==> config.mk <==
export PLATFORM = ihp-sg13g2
export DESIGN_NAME = seg_scan_decoder
export DESIGN_NICKNAME = d
export VERILOG_FILES = /design/src/rtl/seg_pkg.sv /design/src/rtl/seg7_pattern_decode.sv /design/src/rtl/seg_scan_decoder.sv
export SDC_FILE = /design/constraint.sdc
export NUM_CORES = 1
export LEC_CHECK = 0
export BUFFER_PORTS_ARGS = -buffer_cell sg13g2_buf_1
export CAP_MARGIN = 20
export CORE_AREA = 22 22 175 178
export DETAILED_ROUTE_END_ITERATION = 6
export DIE_AREA = 0 0 197 200
export PLACE_DENSITY = 0.71
export SETUP_SLACK_MARGIN = 0.1
export SLEW_MARGIN = 10
export SYNTH_ARGS = -nofsm -noshare
export SYNTH_HDL_FRONTEND = slang
export SYNTH_SLANG_ARGS = --single-unit
==> constraint.sdc <==
create_clock -name i_sclk -period 1.9 [get_ports i_sclk]
set_input_delay 0.19 -clock i_sclk [delete_from_list [all_inputs] [get_ports i_sclk]]
set_output_delay 0.19 -clock i_sclk [all_outputs]
set_load 0.1 [all_outputs]
==> src/rtl/seg_pkg.sv <==
// Shared constants, FSM state type and hex-pattern lookup for the 7-segment scan decoder.
package seg_pkg;

    localparam int         SEG_DP    = 7;
    localparam logic [6:0] SEG_BLANK = 7'h7F;
    localparam logic [7:0] SEG_RESET = 8'h00;

    // Active-low {g,f,e,d,c,b,a} drive for hex digits 0..F.
    localparam logic [6:0] HEX_PAT [16] = '{
        7'h40, 7'h79, 7'h24, 7'h30, 7'h19, 7'h12, 7'h02, 7'h78,
        7'h00, 7'h10, 7'h08, 7'h03, 7'h46, 7'h21, 7'h06, 7'h0E
    };

    typedef enum logic [1:0] {
        S_WAIT,
        S_QUAL,
        S_HELD
    } state_t;

    // Returns {ok, value}; ok=0 when the pattern matches no hex glyph.
    function automatic logic [4:0] seg_to_hex(input logic [6:0] pat);
        logic [4:0] r;
        r = 5'b0;
        for (int i = 0; i < 16; i++) begin
            if (pat == HEX_PAT[i]) begin
                r = {1'b1, 4'(i)};
            end
        end
        return r;
    endfunction

endpackage

==> src/rtl/seg7_pattern_decode.sv <==
// Combinational 7-segment pattern classifier: hex value, blank, or undecodable.
module seg7_pattern_decode
    import seg_pkg::*;
(
    input  logic [6:0] pat_i,
    output logic       ok_o,
    output logic       blank_o,
    output logic [3:0] val_o
);

    logic [4:0] hex;

    assign hex     = seg_to_hex(pat_i);
    assign ok_o    = hex[4];
    assign val_o   = hex[3:0];
    assign blank_o = (pat_i == SEG_BLANK);

endmodule

==> src/rtl/seg_scan_decoder.sv <==
// Rebuilds eight displayed hex digits from a multiplexed 7-segment bus; commits a digit
// after 1+STABLE_CYCLES cycles of a stable sample, and flags reset frames, bad glyphs and scan stalls.
module seg_scan_decoder
    import seg_pkg::*;
#(
    parameter int STABLE_CYCLES    = 4,
    parameter int TIMEOUT_CYCLES   = 200000,
    parameter bit DIGIT_ACTIVE_LOW = 1'b1
) (
    input  logic        i_sclk,
    input  logic        i_reset_n,
    input  logic [7:0]  i_segments,
    input  logic [7:0]  i_digits,
    output logic [31:0] o_digit_vals,
    output logic [7:0]  o_dp,
    output logic [7:0]  o_blank,
    output logic [7:0]  o_valid_mask,
    output logic        o_frame_done,
    output logic        o_bad_pattern,
    output logic        o_reset_seen,
    output logic        o_stalled
);

    localparam int              SW          = $clog2(STABLE_CYCLES + 1);
    localparam int              TW          = $clog2(TIMEOUT_CYCLES + 1);
    localparam logic [SW-1:0]   STABLE_MAX  = SW'(STABLE_CYCLES);
    localparam logic [TW-1:0]   TIMEOUT_MAX = TW'(TIMEOUT_CYCLES);
    localparam logic [7:0]      DIG_IDLE    = DIGIT_ACTIVE_LOW ? 8'hFF : 8'h00;

    logic [7:0]    seg_q, dig_q, held_seg_q, held_seg_d, held_dig_q, held_dig_d;
    state_t        state_q, state_d;
    logic [SW-1:0] stab_q, stab_d;
    logic [TW-1:0] tmo_q, tmo_d;
    logic [31:0]   vals_q, vals_d;
    logic [7:0]    dp_q, dp_d, blank_q, blank_d, mask_q, mask_d;
    logic          frame_q, frame_d, bad_q, bad_d, rst_seen_q, rst_seen_d;

    logic [7:0] dig_norm;
    logic [2:0] cand_idx;
    logic       cand_ok, cand_rst, cand_any, same, commit;
    logic       dec_ok, dec_blank;
    logic [3:0] dec_val;

    assign dig_norm = DIGIT_ACTIVE_LOW ? ~dig_q : dig_q;
    assign cand_ok  = (dig_norm != 8'h00) && ((dig_norm & (dig_norm - 8'd1)) == 8'h00);
    assign cand_rst = (dig_q == 8'h00) && (seg_q == SEG_RESET);
    assign cand_any = cand_ok || cand_rst;
    assign same     = ({seg_q, dig_q} == {held_seg_q, held_dig_q});

    always_comb begin
        cand_idx = 3'd0;
        for (int i = 0; i < 8; i++) begin
            if (dig_norm[i]) cand_idx = 3'(i);
        end
    end

    seg7_pattern_decode u_dec (
        .pat_i   (seg_q[6:0]),
        .ok_o    (dec_ok),
        .blank_o (dec_blank),
        .val_o   (dec_val)
    );

    // A changed sample in S_QUAL or S_HELD is re-evaluated immediately, as if from S_WAIT.
    always_comb begin
        state_d    = state_q;
        held_seg_d = held_seg_q;
        held_dig_d = held_dig_q;
        stab_d     = stab_q;
        commit     = 1'b0;
        if (state_q == S_QUAL && same) begin
            if (stab_q + SW'(1) == STABLE_MAX) begin
                commit  = 1'b1;
                state_d = S_HELD;
                stab_d  = '0;
            end else begin
                stab_d = stab_q + SW'(1);
            end
        end else if (state_q == S_WAIT || !same) begin
            if (cand_any) begin
                state_d    = S_QUAL;
                held_seg_d = seg_q;
                held_dig_d = dig_q;
                stab_d     = SW'(1);
            end else begin
                state_d = S_WAIT;
                stab_d  = '0;
            end
        end
    end

    always_comb begin
        vals_d     = vals_q;
        dp_d       = dp_q;
        blank_d    = blank_q;
        mask_d     = frame_q ? 8'h00 : mask_q;
        frame_d    = 1'b0;
        bad_d      = 1'b0;
        rst_seen_d = 1'b0;
        if (commit && cand_rst) begin
            vals_d     = '0;
            dp_d       = '0;
            blank_d    = '0;
            mask_d     = '0;
            rst_seen_d = 1'b1;
        end else if (commit) begin
            dp_d[cand_idx]    = ~seg_q[SEG_DP];
            blank_d[cand_idx] = dec_blank;
            if (dec_ok) begin
                vals_d[{cand_idx, 2'b00} +: 4] = dec_val;
            end else if (!dec_blank) begin
                bad_d = 1'b1;
            end
            mask_d[cand_idx] = 1'b1;
            frame_d = (mask_d == 8'hFF) && (mask_q != 8'hFF);
        end
    end

    always_comb begin
        if (cand_any) begin
            tmo_d = '0;
        end else if (tmo_q == TIMEOUT_MAX) begin
            tmo_d = tmo_q;
        end else begin
            tmo_d = tmo_q + TW'(1);
        end
    end

    // Input registers reset to an idle bus so no phantom reset frame is seen after reset.
    always_ff @(posedge i_sclk) begin
        if (!i_reset_n) begin
            seg_q      <= 8'hFF;
            dig_q      <= DIG_IDLE;
            held_seg_q <= '0;
            held_dig_q <= '0;
            state_q    <= S_WAIT;
            stab_q     <= '0;
            tmo_q      <= '0;
            vals_q     <= '0;
            dp_q       <= '0;
            blank_q    <= '0;
            mask_q     <= '0;
            frame_q    <= 1'b0;
            bad_q      <= 1'b0;
            rst_seen_q <= 1'b0;
        end else begin
            seg_q      <= i_segments;
            dig_q      <= i_digits;
            held_seg_q <= held_seg_d;
            held_dig_q <= held_dig_d;
            state_q    <= state_d;
            stab_q     <= stab_d;
            tmo_q      <= tmo_d;
            vals_q     <= vals_d;
            dp_q       <= dp_d;
            blank_q    <= blank_d;
            mask_q     <= mask_d;
            frame_q    <= frame_d;
            bad_q      <= bad_d;
            rst_seen_q <= rst_seen_d;
        end
    end

    assign o_digit_vals  = vals_q;
    assign o_dp          = dp_q;
    assign o_blank       = blank_q;
    assign o_valid_mask  = mask_q;
    assign o_frame_done  = frame_q;
    assign o_bad_pattern = bad_q;
    assign o_reset_seen  = rst_seen_q;
    assign o_stalled     = (tmo_q == TIMEOUT_MAX);

endmodule

==> results.toml <==
[synthesis]
ys_seq_area_frac = 0.4876
synth_area_um2 = 11450
synth_top_cell_by_area = "dfrbpq_1"
synth_top_area_frac = 0.4876
synth_flop_cell = "dfrbpq_1"
synth_seq_cells = 114
avgSynthCellArea_um2 = 17.36
synth_common_cells = "114 x dfrbpq_1, 53 x nand2_1, 51 x nor2_1"
yosysWarnings = 1
synth_top_cells_by_area = "dfrbpq_1 49%, mux2_1 7.4%, nand2_1 3.4%"
yosysMostFrequentCell = "dfrbpq_1"
netlist_instances = 660
ys_types = 36

[setup_path]
max_stage_delay_ps = 260
cp-end-kind = "flop"
worst-setup-path-type = "flop to flop"
r2r_end = "o_digit_vals[16]"
cp_top_family = "simple AND/OR/NAND/NOR gates"
start_kind = "flop"
slowest_stage = "and4_2"
critPathBufInv = 3
r2r_start = "seg_q[3]"
cp_cell_sequence = "buf_2, buf_2, or2_1, nor3_1, a221oi_1, and4_2, buf_1, or2_1, mux2_1"
critical_path_required_ps = 2150
cp.arrival_ps = 1960
reg2reg_depth = 9
cp_max_fo = 8
r2r_slack_ps = 200

[status]
outcome = "finished, violations left"
violations = "max-fanout violations"

[cells_and_area]
diodes = 0
syn_to_final_growth_pct = 25.72
drive_above_1_share = 0.08226
nets = 942

[power_and_ir_drop]
power_w = 0.007156
power_leakage_nw = 666.2
ir_drop_v = 0.01323
power.density_nw_per_um2 = 496.9

[worst_hold_path]
hold_end = "seg_q[7]"
holdPathStages = 2
min_from = "i_segments[7]"
hold_path.class = "input pin to flop"

[place]
gp_congestion = 0.5293
io_buffer_count = 77
dp_hpwl_um = 17450
pre_cts_ws_ps = 123.7

[floorplanning]
die_y_um = 200
dieArea_um2 = 39400
core.rowCount = 41
io_pins = 78
start_util = 0.4842
nWellTaps = 0
coreArea_um2 = 23660
die_x_um = 197

[timing]
clock.fmax_ghz = 0.5870
rsz0062_at_grt = "no"
relSlewSlack = 0.8215
tns_ps = 0
finalSetupViolCount = 0
final-hold-violation-count = 0
tightest_slew_ps = 447.6
drv_slew = 0
fin_crit_sh = 0.8967
layout_setup_ws_ps = 196.3
finClkSkew_ps = 7.149
drv_fanout = 1
fin_crit_ps = 1704
whs_ps = 32.15

[clock_network]
clk_latency_ps = 370
cts-root-buf = "buf_8"
cts_made_buffers = 49
cts-htree-levels = 5
cts.clk_slew.worst_paths_ps = 20
cts_tree = "done"
clock-sinks = 114
clock_path_buffers = 3

[global_routing]
grtUsagemetal3 = 0.1169
grt_max_degree = 17
overflow = 0
grtUsageTotal = 0.07893
grt.busiest_layer = "Metal2"
antenna_found_initial = 0
grt_pass1_vias = 5391
use_metal4 = 0.0006919
use_metal2 = 0.2098
grt_pass1_wl_um = 35440

[drt]
vias_per_cell = 5.582
metal2Wirelength_um = 12630
metal4_length_um = 539
metal3WireLength_um = 9367
antenna_left = 0
drt-pass1-iter-count = 4
drc = 0
wire_per_inst_um = 24.08
routed_wl_um = 22540
via_count = 5225
drtIter0Drc = 434

[flow_run]
cap_violations = 0
[report_power, final]
part,switching [W],internal [W],total (W)
Clock,0.000984,0.00251,0.00350
Sequential,0.0000397,0.00331,0.00335
Combinational,0.000163,0.000147,0.000310
Total,0.00119,0.00597,0.00716
[timing repair]
item	CTS	global route
hold buffers	15	0
setup buffers	0	5
resized for setup	0	10
endpoints found under the hold margin	15	0
setup endpoints to repair	0	66
[through the flow]
| step | instance area, um^2 | cells | utilization |
|---|---|---|---|
| 2_1_floorplan | 12290 | 773 | - |
| 4_1_cts | 14340 | 931 | 0.6062 |
| 5_1_grt | 14400 | 936 | 0.6088 |
| 6_report | 14400 | 936 | 0.6088 |
| 3_5_place_dp | 12520 | 853 | 0.5291 |
| 3_3_place_gp | 12520 | 853 | 0.5291 |
[final cells by class]
cell class              instances  area [um^2]
tie cells                     114        827.4
fillers                      1244         9255
clock buffers                  49         1504
clock inverters                14        76.20
flip-flops and latches        114         5585
inverters                      21        114.3
repair buffers                159         1346
multi-input cells             465         4948
[worst max-delay path by stage]
stage / end / depth (start not counted) / startpoint / slack, ps
6_report: o_digit_vals[16] / 9 / seg_q[3] / 200
3_5_place_dp: o_digit_vals[13] / 9 / seg_q[3] / 120
2_1_floorplan: tmo_q[0] / 4 / tmo_q[4] / 380
5_1_grt: o_digit_vals[16] / 9 / seg_q[3] / 100
3_3_place_gp: o_digit_vals[15] / 9 / seg_q[3] / 150
4_1_cts: o_digit_vals[13] / 9 / seg_q[3] / 130
[cells by family (layout without fill, tap and decap cells)]
| group | Yosys count | in the layout | share of synthesized area |
|---|---|---|---|
| buf+inv | 80 | 243 | 0.08190 |
| compound gates | 78 | 78 | 0.06510 |
| other cells | 1 | 114 | 0.0006336 |
| xor+xnor | 34 | 34 | 0.04309 |
| mux | 47 | 47 | 0.07445 |
| simple gates | 306 | 306 | 0.2473 |
| flops | 114 | 114 | 0.4876 |
[flip-flops by register name, summed over array words and instances (netlist names)]
name,count
state_q,2
tmo_q,18
seg_q,8
held_dig_q,8
dig_q,8
o_reset_seen,1
held_seg_q,8
o_dp,8
o_valid_mask,8
o_bad_pattern,1
o_digit_vals,32
stab_q,3
o_frame_done,1
o_blank,8
[placed cells by master (no fill, tap or decap), types with 15 or more instances in the layout]
cell type | synthesis | layout
buf_1 | 17 | 132
dfrbpq_1 | 114 | 114
tiehi | 1 | 114
nand2_1 | 53 | 52
nor2_1 | 51 | 51
mux2_1 | 47 | 47
and2_1 | 40 | 40
a21oi_1 | 37 | 37
inv_1 | 21 | 35
buf_8 | 13 | 35
o21ai_1 | 32 | 32
nand3_1 | 29 | 29
xnor2_1 | 25 | 25
and3_1 | 24 | 24
nand2b_1 | 23 | 23
buf_16 | 3 | 16
dlygate4sd3_1 | 0 | 15
[metal layers]
layer,part of all wire,vias to the layer above
Metal5,0,-
Metal4,0.024,0
Metal3,0.42,89
Metal2,0.56,2395
Metal1,-,2741
No activity file was read; power rests on OpenSTA's default activity.
